**src/rtl/uart_time_set_rx.sv**
```systemverilog
// uart_time_set_rx: 8N1 UART receiver plus ASCII command parser for the
// alarm clock. Accepts "T"HHMM<CR|LF> (set clock) and "A"HHMM<CR|LF> (set
// alarm). Digits are checked as 24-hour BCD and committed with a one-cycle
// load strobe.
// Optional build macro: CMD_TIMEOUT_EN adds an inter-byte timeout that
// abandons a half-received command after TIMEOUT_CYC idle cycles.
module uart_time_set_rx #(
  parameter int CLK_HZ      = 100000000,
  parameter int BAUD        = 9600,
  parameter int TIMEOUT_CYC = 100000000
) (
  input  logic        clk,
  input  logic        rst,
  input  logic        rx,
  output logic [15:0] time_val,
  output logic        clock_set,
  output logic        alarm_set,
  output logic        cmd_err,
  output logic        rx_busy
);

  localparam int DIV = CLK_HZ / BAUD;
  localparam int CW  = $clog2(DIV + 1);
  localparam logic [CW-1:0] FULL_M1 = CW'(DIV - 1);
  localparam logic [CW-1:0] HALF_M1 = CW'(DIV / 2 - 1);

  localparam logic [1:0] R_IDLE  = 2'd0;
  localparam logic [1:0] R_START = 2'd1;
  localparam logic [1:0] R_DATA  = 2'd2;
  localparam logic [1:0] R_STOP  = 2'd3;

  localparam logic [2:0] P_IDLE = 3'd0;
  localparam logic [2:0] P_D0   = 3'd1;
  localparam logic [2:0] P_D1   = 3'd2;
  localparam logic [2:0] P_D2   = 3'd3;
  localparam logic [2:0] P_D3   = 3'd4;
  localparam logic [2:0] P_END  = 3'd5;

  logic          rx_s1_q, rx_s2_q;
  logic [1:0]    r_state_q, r_state_d;
  logic [CW-1:0] baud_cnt_q, baud_cnt_d;
  logic [2:0]    bit_cnt_q, bit_cnt_d;
  logic [7:0]    shreg_q, shreg_d;
  logic          byte_vld_q, byte_vld_d;
  logic          frame_err;

  logic [2:0]    p_state_q, p_state_d;
  logic          tgt_q, tgt_d;          // 0 = clock, 1 = alarm
  logic [15:0]   shadow_q, shadow_d;
  logic [15:0]   time_val_q, time_val_d;
  logic          clock_set_q, clock_set_d;
  logic          alarm_set_q, alarm_set_d;
  logic          cmd_err_q;
  logic          rx_busy_q;
  logic          parse_err;
  logic          digit_ok;
  logic [3:0]    dig;
  logic          timeout;

  // Two-flop synchronizer; idles high so reset never looks like a start bit
  always_ff @(posedge clk or posedge rst) begin
    if (rst) begin
      rx_s1_q <= 1'b1;
      rx_s2_q <= 1'b1;
    end else begin
      rx_s1_q <= rx;
      rx_s2_q <= rx_s1_q;
    end
  end

  // UART frame receiver: start qualify at half bit, then sample mid-bit
  always_comb begin
    r_state_d  = r_state_q;
    baud_cnt_d = baud_cnt_q;
    bit_cnt_d  = bit_cnt_q;
    shreg_d    = shreg_q;
    byte_vld_d = 1'b0;
    frame_err  = 1'b0;
    case (r_state_q)
      R_IDLE: begin
        baud_cnt_d = '0;
        if (!rx_s2_q) r_state_d = R_START;
      end
      R_START: begin
        if (baud_cnt_q == HALF_M1) begin
          baud_cnt_d = '0;
          bit_cnt_d  = '0;
          r_state_d  = rx_s2_q ? R_IDLE : R_DATA;
        end else begin
          baud_cnt_d = baud_cnt_q + 1'b1;
        end
      end
      R_DATA: begin
        if (baud_cnt_q == FULL_M1) begin
          baud_cnt_d = '0;
          shreg_d    = {rx_s2_q, shreg_q[7:1]};
          bit_cnt_d  = bit_cnt_q + 3'd1;
          if (bit_cnt_q == 3'd7) r_state_d = R_STOP;
        end else begin
          baud_cnt_d = baud_cnt_q + 1'b1;
        end
      end
      default: begin  // R_STOP
        if (baud_cnt_q == FULL_M1) begin
          baud_cnt_d = '0;
          r_state_d  = R_IDLE;
          if (rx_s2_q) byte_vld_d = 1'b1;
          else         frame_err  = 1'b1;
        end else begin
          baud_cnt_d = baud_cnt_q + 1'b1;
        end
      end
    endcase
  end

  assign dig      = shreg_q[3:0];
  assign digit_ok = (shreg_q[7:4] == 4'h3) && (dig <= 4'd9);

  // Command parser: digits go to a shadow register, time_val only on commit
  always_comb begin
    p_state_d   = p_state_q;
    tgt_d       = tgt_q;
    shadow_d    = shadow_q;
    time_val_d  = time_val_q;
    clock_set_d = 1'b0;
    alarm_set_d = 1'b0;
    parse_err   = 1'b0;
    if (byte_vld_q) begin
      case (p_state_q)
        P_IDLE: begin
          if (shreg_q == 8'h54 || shreg_q == 8'h74) begin
            tgt_d     = 1'b0;
            p_state_d = P_D0;
          end else if (shreg_q == 8'h41 || shreg_q == 8'h61) begin
            tgt_d     = 1'b1;
            p_state_d = P_D0;
          end
        end
        P_D0: begin
          if (digit_ok && dig <= 4'd2) begin
            shadow_d[15:12] = dig;
            p_state_d       = P_D1;
          end else parse_err = 1'b1;
        end
        P_D1: begin
          if (digit_ok && (shadow_q[15:12] != 4'd2 || dig <= 4'd3)) begin
            shadow_d[11:8] = dig;
            p_state_d      = P_D2;
          end else parse_err = 1'b1;
        end
        P_D2: begin
          if (digit_ok && dig <= 4'd5) begin
            shadow_d[7:4] = dig;
            p_state_d     = P_D3;
          end else parse_err = 1'b1;
        end
        P_D3: begin
          if (digit_ok) begin
            shadow_d[3:0] = dig;
            p_state_d     = P_END;
          end else parse_err = 1'b1;
        end
        P_END: begin
          if (shreg_q == 8'h0D || shreg_q == 8'h0A) begin
            time_val_d  = shadow_q;
            clock_set_d = !tgt_q;
            alarm_set_d = tgt_q;
            p_state_d   = P_IDLE;
          end else parse_err = 1'b1;
        end
        default: p_state_d = P_IDLE;
      endcase
    end
    // The offending byte is dropped, never re-read as a command letter
    if (parse_err || timeout) p_state_d = P_IDLE;
  end

`ifdef CMD_TIMEOUT_EN
  logic [31:0] to_cnt_q;
  assign timeout = (p_state_q != P_IDLE) && !byte_vld_q &&
                   (to_cnt_q == 32'(TIMEOUT_CYC - 1));

  // Inter-byte idle counter, only running while a command is open
  always_ff @(posedge clk or posedge rst) begin
    if (rst) to_cnt_q <= '0;
    else if (byte_vld_q || p_state_q == P_IDLE || timeout) to_cnt_q <= '0;
    else to_cnt_q <= to_cnt_q + 32'd1;
  end
`else
  assign timeout = 1'b0;
`endif

  // State and output registers
  always_ff @(posedge clk or posedge rst) begin
    if (rst) begin
      r_state_q   <= R_IDLE;
      baud_cnt_q  <= '0;
      bit_cnt_q   <= '0;
      shreg_q     <= '0;
      byte_vld_q  <= 1'b0;
      p_state_q   <= P_IDLE;
      tgt_q       <= 1'b0;
      shadow_q    <= '0;
      time_val_q  <= '0;
      clock_set_q <= 1'b0;
      alarm_set_q <= 1'b0;
      cmd_err_q   <= 1'b0;
      rx_busy_q   <= 1'b0;
    end else begin
      r_state_q   <= r_state_d;
      baud_cnt_q  <= baud_cnt_d;
      bit_cnt_q   <= bit_cnt_d;
      shreg_q     <= shreg_d;
      byte_vld_q  <= byte_vld_d;
      p_state_q   <= p_state_d;
      tgt_q       <= tgt_d;
      shadow_q    <= shadow_d;
      time_val_q  <= time_val_d;
      clock_set_q <= clock_set_d;
      alarm_set_q <= alarm_set_d;
      cmd_err_q   <= frame_err | parse_err | timeout;
      rx_busy_q   <= (r_state_q != R_IDLE) || (p_state_q != P_IDLE);
    end
  end

  assign time_val  = time_val_q;
  assign clock_set = clock_set_q;
  assign alarm_set = alarm_set_q;
  assign cmd_err   = cmd_err_q;
  assign rx_busy   = rx_busy_q;

endmodule

```
**config.mk**
```make
export PLATFORM = asap7
export DESIGN_NAME = uart_time_set_rx
export DESIGN_NICKNAME = d
export VERILOG_FILES = /design/src/rtl/uart_time_set_rx.sv
export SDC_FILE = /design/constraint.sdc
export NUM_CORES = 1
export LEC_CHECK = 0
export ABC_AREA = 1
export BUFFER_PORTS_ARGS = -buffer_cell BUFx2_ASAP7_75t_R
export CORE_ASPECT_RATIO = 1.25
export CORE_MARGIN = 2
export CORE_UTILIZATION = 56
export CORNER = BC
export DETAILED_ROUTE_END_ITERATION = 10
export GPL_ROUTABILITY_DRIVEN = 0
export GPL_TIMING_DRIVEN = 0
export PLACE_DENSITY = 0.76
export RECOVER_POWER = 25
export REMOVE_ABC_BUFFERS = 1
export SKIP_CTS_REPAIR_TIMING = 1
export SYNTH_ARGS = -nofsm -noshare
export SYNTH_HDL_FRONTEND = slang
export SYNTH_SLANG_ARGS = --single-unit
```
**constraint.sdc**
```tcl
# times in ps, capacitances in fF
create_clock -name clk -period 500 [get_ports clk]
set_input_delay 100 -clock clk [delete_from_list [all_inputs] [get_ports clk]]
set_output_delay 100 -clock clk [all_outputs]
set_load 2 [all_outputs]
```
After elaboration in Yosys (flattened, before gate mapping)

Index checks and enable logic that the tools add are counted.

Add/subtract/negate cells: 2
Mux-type cells: 44
$lt $le $gt $ge: 4
Bitwise gates (word level): 1
Reductions and logical operators: 29
Eq/ne operators: 28

Operators with widths:

| operator                                                                 | number |
|---|---|
| 3-bit 2-to-1 mux                                                         | 11 |
| 8-bit by 7-bit equality test with 1-bit output (second input constant)   | 4 |
| 14-bit 2-to-1 mux                                                        | 2 |
| 14-bit one-hot mux with 2 select lines                                   | 1 |
| 3-bit AND reduction                                                      | 7 |
| 1-bit 2-to-1 mux                                                         | 20 |
| 3-bit one-hot mux with 6 select lines                                    | 1 |
| 8-bit by 4-bit equality test with 1-bit output (second input constant)   | 2 |
| 3-bit != test (second input constant)                                    | 5 |
| 14-bit by 1-bit adder with 14-bit output (second input constant)         | 1 |
| 14-bit by 13-bit equality test with 1-bit output (second input constant) | 1 |
| 14-bit equality test (second input constant)                             | 1 |
| 2-bit 2-to-1 mux                                                         | 6 |
| 3-bit equality test (second input constant)                              | 3 |
| 4-bit by 2-bit <= comparator with 1-bit output (second input constant)   | 2 |
| 2-bit != test (second input constant)                                    | 4 |
| 2-bit nonzero test                                                       | 4 |
| 7-bit AND reduction                                                      | 1 |
| 3-bit by 2-bit equality test with 1-bit output (second input constant)   | 2 |
| 2-bit one-hot mux with 3 select lines                                    | 1 |
| 3-bit one-hot mux with 2 select lines                                    | 1 |
| 3-bit nonzero test                                                       | 2 |
| 1-bit logical OR                                                         | 5 |
| 1-bit one-hot mux with 5 select lines                                    | 1 |
| other kinds (17)                                                         | 20 |

Output and inout port bits: 20
Word-level logic and storage cells: 126
Register bits: 70
Bits of input ports: 3

Logic depth before layout (Yosys ltp)

Gate-level depths: netlist (run 1).

Depth after elaboration: 8
Depth in mapped cells: 10
Depth with buffers taken out: 9

Worst setup path before layout (run 1)

No wires, ideal clock.

Kind: flip-flop to flip-flop
From: reg baud_cnt_q[0]
To: reg baud_cnt_q[9]
Data arrival time: 180.1 ps
Path slack: 304.8 ps
Buffers on the path: 0
Clock period less this slack: 195.2 ps
Stages on the path, launching flop included: 9
Data required time: 485.0 ps
Setup time: 15.0 ps
Cells stage by stage: DFFASRHQNx1 -> NOR2x2 -> NAND2x2 -> NOR2x1 -> NAND2x2 -> NOR2x2 -> NAND2x2 -> NOR2x1 -> NOR3x1

Word-level cells in the longest chain between the ends: 3
Elaborated cells between the ends (all ways): 6
Those cells by class: 1 x add/sub; 2 x eq/ne; 3 x mux

Ends and longest elaborated chain:

| element                                                          | RTL line     | text |
|---|---|---|
| start, declared                                                  | 41           | `logic [CW-1:0] baud_cnt_q, baud_cnt_d;` |
| start signal, assigned                                           | 211          | `baud_cnt_q <= baud_cnt_d;` |
| 14-bit by 1-bit adder with 14-bit output (tied with other cells) | 90, 100, 110 |  |
| 14-bit 2-to-1 mux (on tied branches)                             | 94, 104, 85  |  |
| 14-bit one-hot mux with 2 select lines *                         | 79           | `case (r_state_q)` |
| via baud_cnt_d[9]                                                | 41           |  |

The timed path passes the listed nets; every way through them passes the cells marked *.
A chain may end at the register's enable or synchronous reset.

Worst setup path after layout (run 1)

From: reg shreg_q[1]
To: reg time_val_q[7], in the netlist time_val[7]

Word-level cells in the longest chain between the ends: 3
Elaborated cells between the ends (all ways): 4
Those cells by class: 2 x eq/ne; 2 x reduce/logical

Ends and longest elaborated chain:

| element                                        | RTL line | text |
|---|---|---|
| start, declared                                | 43       | `logic [7:0] shreg_q, shreg_d;` |
| start signal, assigned                         | 213      | `shreg_q <= shreg_d;` |
| 8-bit by 4-bit equality test with 1-bit output | 164      | `if (shreg_q == 8'h0D \|\| shreg_q == 8'h0A) begin` |
| 1-bit logical OR *                             | 164      |  |
| 3-bit AND reduction (no line) *                | n/a      |  |
| end signal, assigned                           | 218      | `time_val_q <= time_val_d;` |
| end, declared                                  | 50       | `logic [15:0] time_val_q, time_val_d;` |

Every way passes the cells marked *; elsewhere a longest branch is shown, timed or not.

==> key figures, run 1 <==
Finish
  • # fillers: 571
  • Antenna cells: 0
  • Area growth, synth to finish: 12.4%
  • Most frequent cells in the layout: DFFASRHQNx1 (70), TIEHIx1 (70), NOR2x1 (61)
  • NumNets Final: 496
  • Final non-filler cell area: 64.9 um^2
  • Share of cells above drive strength 1: 17.1%

Pwr
  • Worst vdd ir: 0.00187 V
  • Pwr dens: 4190 nW/um^2
  • Lkg Pwr: 30.1 nW

Detailed routing
  • Vias: 3376
  • M3 WL: 484 um
  • Final wirelength: 866 um
  • Drt first pass iters: 3
  • DRT antenna net count: 0
  • Initial DRC count: 56
  • M2 WL: 305 um
  • WL M4: 51 um
  • Routed wire per std cell: 1.49 um
  • Avg Vias per Cell: 5.82
  • DR DRC count: 0

Placed design
  • Placed inst area: 63.5 um^2
  • IO buf count: 22
  • Dpl hpwl: 668 um
  • Dpl ws: 206 ps

Setup path
  • Setup CP Type: reg2reg
  • Max incr delay on CP: 102 ps
  • Crit path arrival time: 344 ps
  • CP Capture Type: register
  • Crit-path cells: NAND2x1 > NAND2x1 > NOR2x1 > NAND2x1 > OR3x1 > NAND2x1 > OAI21x1
  • Critical Path RT: 538 ps
  • Startpoint types: register
  • Top fanout value on the critical path: 34
  • Crit-path slowest cell: OR3x1
  • Top cell by count, worst path: NAND2x1

Timing
  • Relative slew slack: 16.7%
  • Final setup viols: 0
  • Endpoints failing hold: 0
  • Minimum clock period: 307 ps
  • Slew @ Worst Pin: 267 ps
  • Clock skew: 3.85 ps
  • RSZ-0062 raised after global routing: false
  • Fin crit share: 61.3%
  • Final WS setup: 193 ps
  • Final TNS setup: 0 ps
  • Fmax achieved: 3260 MHz
  • Max Slew Vio Count: 0

Worst hold path
  • Hold WC Path Type: reg2reg

Floorplan
  • Overall die area: 201 um^2
  • Chip Width: 13.1 um
  • Die height: 15.4 um
  • I/O pin count: 23
  • Initial Utilization: 57.9%
  • Row Count: 41
  • Core area: 99.8 um^2

Logic synthesis
  • Register area share after synthesis: 45.9%
  • Distinct cells, synth: 32
  • Flip-flop and latch count after synthesis: 70
  • Syn Std Cell Area: 57.8 um^2
  • Yosys warns: 1
  • Synth Area per Inst: 0.143 um^2
  • Post-synth ARST share: 100%
  • Top FF cell, synth: DFFASRHQNx1
  • Mapped Cells: 404

Clocking
  • Clock-pin slew on the worst setup and hold paths: 19 ps
  • CTS Buf Count: 9
  • CTS sink count: 70
  • Clk buf depth: 2
  • CTS tree: done
  • # H-tree levels: 3
  • Worst-Skew Late Latency: 48 ps
  • Clk root buf: BUFx4

Run status
  • Status: finished, final reports clean

Global routing
  • First-pass GRT wire length: 1.50 mm
  • Vias in the first global route: 3430
  • Global Route Usage Sum: 5.67%
  • Grt total ovfl: 0
  • Largest net degree at the start of global routing: 40

Job
  • Max Cap Viol: 0
flip-flops by register name, summed over array words and instances (netlist names):
| signal | count |
|---|---|
| rx_s1_q | 1 |
| byte_vld_q | 1 |
| tgt_q | 1 |
| shadow_q | 16 |
| clock_set | 1 |
| shreg_q | 8 |
| time_val | 16 |
| r_state_q | 2 |
| cmd_err | 1 |
| rx_busy | 1 |
| bit_cnt_q | 3 |
| rx_s2_q | 1 |
| alarm_set | 1 |
| p_state_q | 3 |
| baud_cnt_q | 14 |
worst max-delay path, delay by kind of cell, from the launching register on:
kind	cells	cell delay (ps)
flip-flops	1	66
AND/OR/NAND/NOR	6	192
AO/OA/AOI/OAI	1	13
metal layers:
layer / global-route usage [%] / up-vias / share of wire (%)
M1: - / 1376 / -
M2: 10.5 / 1872 / 35
M3: 13.2 / 98 / 56
M4: 2.01 / 26 / 5.9
M5: 1.65 / 2 / 2.5
M6: 0 / 2 / 0
M7: 0.116 / - / 0.23
final cells by class:
cell class	instances	area, um^2	share of cell area (%)
clock buffer	10	1.09	1.68
clock inverter	6	0.539	0.831
inverter	62	2.81	4.34
multi-input combinational	257	26.8	41.3
sequential	70	26.5	40.9
tap	82	2.39	3.68
tie	70	3.06	4.72
timing repair buffer	23	1.68	2.58
logic make-up after synthesis:
kind of cell | synth area share [%]
AND/OR/NAND/NOR | 30.0
AO/OA/AOI/OAI | 15.6
buffers and inverters | 7.60
flip-flops | 45.9
XOR/XNOR | 0.833
other | 0.0757
synth_stat cells, types with 2 or more instances:
cell type	number	area, um^2
OR4x1	3	0.306
XOR2x2	3	0.481
NAND2x2	6	0.875
BUFx3	5	0.437
DFFASRHQNx1	70	26.5
AND4x1	3	0.306
OR3x1	5	0.437
OA211x2	2	0.233
NOR2x1	61	5.34
OA21x2	9	0.919
INVx2	4	0.233
NAND2x1	51	4.46
AO21x2	2	0.204
INVx1	57	2.49
BUFx6f	6	0.875
OAI21x1	35	4.08
BUFx2	2	0.146
AND3x1	6	0.525
AO21x1	16	1.40
AND2x2	12	1.05
NOR3x1	8	1.28
NOR2x2	4	0.583
AOI21x1	16	1.87
NAND3x1	10	1.60
power breakdown:
part | internal (mW) | switching [mW]
clock | 0.0600 | 0.0830
sequential | 0.119 | 0.000315
combinational | 0.000600 | 0.00925
worst paths after layout:
| path | slack, ps | start | cells past startpoint | to |
|---|---|---|---|---|
| max reg2reg | 193 | shreg_q[1] | 7 | time_val[7] |
| min in group asynchronous | 101 | rst | 2 | baud_cnt_q[10] |
| min reg2reg | 32 | rx_s1_q | 1 | rx_s2_q |
| max in group asynchronous | 282 | rst | 3 | time_val[1] |
| min | 32 | rx_s1_q | 1 | rx_s2_q |
| max | 193 | shreg_q[1] | 7 | time_val[7] |
through the flow:
step	std cells	utilization (%)	power [mW]	hold WS (ps)
floorplan	459	-	0.131	30.8
global placement	563	63.3	0.132	31.1
detailed placement	564	63.6	0.133	32.2
CTS	580	65.3	0.275	32.2
global route	580	65.0	0.283	33.2
finish	580	65.0	0.272	32.5
No activity file was read; power rests on OpenSTA's default activity.
==> run 2: changes to the inputs <==
--- a/config.mk
+++ b/config.mk
@@ -9,12 +9,12 @@
 export BUFFER_PORTS_ARGS = -buffer_cell BUFx2_ASAP7_75t_R
 export CORE_ASPECT_RATIO = 1.25
 export CORE_MARGIN = 2
-export CORE_UTILIZATION = 56
+export CORE_UTILIZATION = 55
 export CORNER = BC
 export DETAILED_ROUTE_END_ITERATION = 10
 export GPL_ROUTABILITY_DRIVEN = 0
 export GPL_TIMING_DRIVEN = 0
-export PLACE_DENSITY = 0.76
+export PLACE_DENSITY = 0.78
 export RECOVER_POWER = 25
 export REMOVE_ABC_BUFFERS = 1
 export SKIP_CTS_REPAIR_TIMING = 1
==> constraint.sdc (replaced) <==
# times in ps, capacitances in fF
create_clock -name clk -period 250 [get_ports clk]
set_input_delay 50 -clock clk [delete_from_list [all_inputs] [get_ports clk]]
set_output_delay 50 -clock clk [all_outputs]
set_load 2 [all_outputs]
==> run 2 against run 1 <==
  * Non-clock buffer count is 1 higher
  * Clock-buffer cell count is 5 higher
  * Worst setup slack worse by 170 ps
  * Worst hold slack worse by 19 ps
  * Die area is 1.3% higher
  * Cell area is 0.76% higher
  * Sequential share of layout area is 0.31 points lower
  * Power is 110% higher
  * Via count is 2.4% higher
  * First-iteration DRC count is 71% higher
  * Clock skew is 0.87 ps lower
==> key figures, run 2 (same netlist as run 1, synthesis figures left out) <==
Run status
  • Status: finished, final reports clean

Timing
  • Final setup viols: 0 (unchanged)
  • Min Hold Slack: 13.5 ps (-19.0 ps)
  • Minimum clock period: 224 ps (-82.2 ps)
  • Fin crit share: 89.8% (+28 points)
  • Fmax achieved: 4460 MHz (+37%)
  • Slew @ Worst Pin: 264 ps (-2.20 ps)
  • Max Slew Vio Count: 0 (unchanged)
  • Clock skew: 2.98 ps (-0.869 ps)
  • Relative slew slack: 17.4% (+0.69 points)
  • Endpoints failing hold: 0 (unchanged)
  • RSZ-0062 raised after global routing: false
  • Final WS setup: 25.6 ps (-168 ps)

Detailed routing
  • DR DRC count: 0 (unchanged)
  • Drt first pass iters: 3 (unchanged)
  • Initial DRC count: 96 (+71%)
  • DRT antenna net count: 0 (unchanged)
  • Routed wire per std cell: 1.52 um (+1.5%)
  • Vias: 3457 (+2.4%)
  • Avg Vias per Cell: 5.96 (+2.4%)
  • Final wirelength: 879 um (+1.5%)

Setup path
  • Setup CP Type: reg2reg
  • Top cell by count, worst path: NAND2x1
  • Top fanout value on the critical path: 34 (unchanged)
  • CP Capture Type: register
  • Max incr delay on CP: 65 ps (-37 ps)
  • Crit-path cells: NAND2x1 > NAND2x1 > NOR2x1 > NAND2x1 > OR3x4 > NAND2x1 > OAI21x1
  • R2R Setup Slk: 26 ps (-168 ps)
  • Crit path max-delay family: simple AND/OR/NAND/NOR gates
  • Crit path arrival time: 264 ps (-80 ps)
  • Crit-path slowest cell: DFFASRHQNx1
  • Critical Path RT: 290 ps (-248 ps)
  • Startpoint types: register
  • Bufs and invs on worst path: 0 (unchanged)

Clocking
  • CTS sink count: 70 (unchanged)
  • Worst-Skew Late Latency: 46 ps (-2 ps)
  • CTS tree: done
  • Clk buf depth: 2 (unchanged)
  • Clock-pin slew on the worst setup and hold paths: 15 ps (-4 ps)
  • # H-tree levels: 3 (unchanged)
  • Clk root buf: BUFx4
  • CTS Buf Count: 9 (unchanged)

Worst hold path
  • Hold WC Path Type: in2reg

Finish
  • Share of cells above drive strength 1: 17.3% (+0.20 points)
  • Non-Filler Instances: 580 (unchanged)
  • NumNets Final: 497 (+0.20%)
  • Final non-filler cell area: 65.4 um^2 (+0.76%)
  • Antenna cells: 0 (unchanged)
  • Area growth, synth to finish: 13.2%
  • Most frequent cells in the layout: DFFASRHQNx1 (70), TIEHIx1 (70), NOR2x1 (61)

Global routing
  • Grt total ovfl: 0 (unchanged)
  • Global Route Usage Sum: 5.56% (-0.11 points)
  • Vias in the first global route: 3412 (-0.52%)
  • First-pass GRT wire length: 1.54 mm (+2.9%)
  • Largest net degree at the start of global routing: 41 (+2.5%)

Floorplan
  • Die height: 15.5 um (+0.67%)
  • Core area: 100 um^2 (+0.60%)
  • Initial Utilization: 57.5% (-0.34 points)
  • Chip Width: 13.2 um (+0.63%)
  • Row Count: 41 (unchanged)
  • Overall die area: 204 um^2 (+1.3%)
  • I/O pin count: 23 (unchanged)

Job
  • Max Cap Viol: 0 (unchanged)

Pwr
  • Pwr dens: 8650 nW/um^2 (+110%)
  • Worst vdd ir: 0.00322 V (+72%)
  • Lkg Pwr: 30.7 nW (+2.0%)

Placed design
  • Placed inst area: 63.5 um^2 (unchanged)
  • Placed instance count: 564 (unchanged)
  • Dpl ws: -39.0 ps (-245 ps)
  • IO buf count: 22 (unchanged)
  • Dpl hpwl: 673 um (+0.79%)
run 2: cell types whose count changed in the layout (fill, tap and decap cells not counted):
cell / previous run / this run
INVx3: 2 / 0
INVx4: 2 / 1
BUFx8: 1 / 4
INVx5: 3 / 0
BUFx2: 23 / 25
BUFx16f: 0 / 1
OR3x4: 0 / 1
OR3x1: 5 / 4
run 2: final timing paths:
path | start | to | cells after the start
worst min-delay path | rx | rx_s1_q | 2
worst max register to register | shreg_q[1] | time_val[15] | 7
worst max-delay path | shreg_q[1] | time_val[15] | 7
worst min register to register | rx_s1_q | rx_s2_q | 1
max in group asynchronous | rst | time_val[7] | 3
min in group asynchronous | rst | bit_cnt_q[2] | 2
run 2: stage by stage:
| stage | util (%) | total power, mW | TNS [ps] |
|---|---|---|---|
| 6_report | 65.1 | 0.565 | 0 |
| 2_1_floorplan | - | 0.262 | -215 |
| 4_1_cts | 65.0 | 0.568 | -703 |
| 5_1_grt | 65.1 | 0.584 | 0 |
| 3_3_place_gp | 62.9 | 0.264 | -680 |
| 3_5_place_dp | 63.3 | 0.267 | -605 |
run 2: layout make-up:
cell class	instances	area, um^2
tie	70	3.06
multi-input combinational	257	26.8
sequential	70	26.5
fill	552	35.0
timing repair buffer	24	2.00
tap	82	2.39
inverter	62	2.81
clock buffer	15	1.76
run 2: metal layers:
| layer | vias to the layer above | wire length (um) | global-route usage (%) |
|---|---|---|---|
| M7 | - | 0 | 0 |
| M6 | 0 | 0 | 0 |
| M5 | 0 | 15 | 1.50 |
| M4 | 21 | 53 | 1.57 |
| M3 | 134 | 494 | 12.2 |
| M2 | 1925 | 315 | 11.6 |
| M1 | 1377 | - | - |
run 2: where the power goes:
part / switching, mW / total, mW / internal (mW) / leakage, nW
Combinational: 0.0190 / 0.0226 / 0.00351 / 22.2
Clock: 0.137 / 0.304 / 0.167 / 1.38
Sequential: 0.000604 / 0.238 / 0.238 / 7.11
Total: 0.157 / 0.565 / 0.409 / 30.7
run 2: worst register-to-register path, delay by kind of cell (launching register included):
| kind | cells | stage delay (ps) |
|---|---|---|
| and+or+nand+nor | 6 | 143 |
| AOI/OAI and AO/OA | 1 | 11 |
| DFF | 1 | 65 |
==> run 3: changes to the inputs <==
--- a/config.mk
+++ b/config.mk
@@ -8,7 +8,7 @@
 export ABC_AREA = 1
 export BUFFER_PORTS_ARGS = -buffer_cell BUFx2_ASAP7_75t_R
 export CORE_ASPECT_RATIO = 1.25
-export CORE_MARGIN = 2
+export CORE_MARGIN = 1.2
 export CORE_UTILIZATION = 55
 export CORNER = BC
 export DETAILED_ROUTE_END_ITERATION = 10
==> run 3 against run 2 <==
  * Maximum frequency is 0.28% higher
  * Clock-buffer cell count is 3 lower
  * Worst hold slack worse by 0.62 ps
  * Combinational power hardly changed
==> key figures, run 3 (same netlist as run 1, synthesis figures left out) <==
Run status
  • Status: finished, final reports clean

Detailed routing
  • Avg Vias per Cell: 5.95 (-0.17%)
  • DRT antenna net count: 0 (unchanged)
  • Routed wire per std cell: 1.50 um (-1.3%)
  • Drt first pass iters: 3 (unchanged)
  • DR DRC count: 0 (unchanged)
  • Initial DRC count: 103 (+7.3%)
  • Vias: 3457 (unchanged)
  • Final wirelength: 869 um (-1.1%)

Timing
  • Fin crit share: 89.5% (-0.25 points)
  • Final TNS setup: 0 ps (unchanged)
  • Clock skew: 3.41 ps (+0.428 ps)
  • Final WS setup: 26.2 ps (+0.616 ps)
  • Fmax achieved: 4470 MHz (+0.28%)
  • Slew @ Worst Pin: 264 ps (-0.0136 ps)
  • Final setup viols: 0 (unchanged)
  • RSZ-0062 raised after global routing: false
  • Relative slew slack: 17.4% (about the same)
  • Endpoints failing hold: 0 (unchanged)
  • Max Slew Vio Count: 0 (unchanged)
  • Minimum clock period: 224 ps (-0.616 ps)

Placed design
  • Dpl hpwl: 663 um (-1.5%)
  • IO buf count: 22 (unchanged)
  • Dpl ws: -36.8 ps (+2.21 ps)

Pwr
  • Switch share: 29.2% (+1.5 points)
  • Pwr dens: 8960 nW/um^2 (+3.6%)
  • Design Power: 587 uW (+3.9%)
  • P_sw: 172 uW (+9.4%)
  • Worst vdd ir: 0.00481 V (+49%)
  • Int Power: 416 uW (+1.8%)
  • Lkg Pwr: 30.9 nW (+0.65%)
  • Combinational power share: 3.9% (about the same)
  • Sequential share of power: 40.5% (-1.7 points)
  • Clk network pwr share: 55.6% (+1.8 points)

Floorplan
  • Core area: 100 um^2 (unchanged)
  • Overall die area: 160 um^2 (-21%)
  • Chip Width: 11.6 um (-12%)
  • Row Count: 41 (unchanged)
  • Die height: 13.9 um (-10%)
  • Initial Utilization: 57.5% (unchanged)
  • I/O pin count: 23 (unchanged)

Setup path
  • Crit path arrival time: 264 ps (about the same)
  • Startpoint types: register
  • Setup CP Type: reg2reg
  • Critical Path RT: 290 ps (about the same)
  • Top fanout value on the critical path: 34 (unchanged)
  • CP Capture Type: register

Global routing
  • First-pass GRT wire length: 1.51 mm (-2.2%)
  • Gr busiest metal: M3
  • Largest net degree at the start of global routing: 41 (unchanged)
  • M4 Resource Use GR: 1.97% (+0.40 points)
  • Grt total ovfl: 0 (unchanged)
  • Global Route Usage Sum: 7.11% (+1.6 points)
  • Vias in the first global route: 3366 (-1.3%)
  • M3 Use GR: 15.9% (+3.7 points)
  • M2 usage: 14.7% (+3.1 points)

Clocking
  • # H-tree levels: 3 (unchanged)
  • Worst-Skew Late Latency: 47 ps (about the same)
  • CTS Buf Count: 9 (unchanged)
  • Clk root buf: BUFx4
  • CTS tree: done
  • CTS sink count: 70 (unchanged)
  • Clk buf depth: 2 (unchanged)
  • Clock-pin slew on the worst setup and hold paths: 17 ps (about the same)

Finish
  • Share of cells above drive strength 1: 17.4% (+0.17 points)
  • Area growth, synth to finish: 13.5%
  • Antenna cells: 0 (unchanged)
  • Most frequent cells in the layout: DFFASRHQNx1 (70), TIEHIx1 (70), NOR2x1 (61)
  • NumNets Final: 497 (unchanged)

Worst hold path
  • Hold WC Path Type: in2reg

Job
  • Max Cap Viol: 0 (unchanged)
[run 3: changes by cell type in the layout (fill, tap and decap cells not counted), sizes merged]
cell | previous run | this run
BUF | 39 | 36
INV | 62 | 66
[run 3: stage by stage]
| stage | instances | hold WS, ps | instance area [um^2] | utilization (%) |
|---|---|---|---|---|
| floorplan | 459 | 30.8 | 59.2 | - |
| global placement | 563 | 31.2 | 63.2 | 62.9 |
| detailed placement | 564 | 32.2 | 63.5 | 63.3 |
| CTS | 580 | 0.106 | 65.5 | 65.2 |
| global route | 581 | 9.62 | 65.6 | 65.3 |
| finish | 581 | 12.9 | 65.6 | 65.3 |
[run 3: worst max-delay path: stages, from the launching register on]
cell	delay, ps
DFFASRHQNx1	65
NAND2x1	21
NAND2x1	9
NOR2x1	12
NAND2x1	7
OR3x4	58
NAND2x1	23
OAI21x1	10
[run 3: cell type report]
cell class / instances / area (um^2)
fill: 567 / 34.9
sequential: 70 / 26.5
tie: 70 / 3.06
multi-input combinational: 257 / 26.8
clock buffer: 12 / 1.62
timing repair buffer: 24 / 2.00
inverter: 62 / 2.81
tap: 82 / 2.39
clock inverter: 4 / 0.306
[run 3: metal layers]
layer | wire length, um | part of all wire (%)
M2 | 310 | 36
M3 | 500 | 58
M4 | 42 | 4.8
M5 | 15 | 1.7
M6 | 0 | 0
M7 | 0 | 0
[run 3: worst paths after layout]
check,from,to,slack (ps),cells past startpoint
worst max register to register,shreg_q[1],time_val[15],26,7
worst max-delay path,shreg_q[1],time_val[15],26,7
worst min-delay path,rx,rx_s1_q,13,2
max in group asynchronous,rst,time_val[4],87,3
min in group asynchronous,rst,bit_cnt_q[2],69,2
worst min register to register,rx_s1_q,rx_s2_q,32,1
[run 3: power groups by stage]
stage	Combinational, mW	Sequential (mW)	Clock, mW
after detailed placement	0.0217	0.245	0
final	0.0226	0.238	0.327
after CTS	0.0217	0.238	0.330
after global placement	0.0191	0.245	0
after floorplan	0.0170	0.245	0
after global routing	0.0247	0.238	0.342
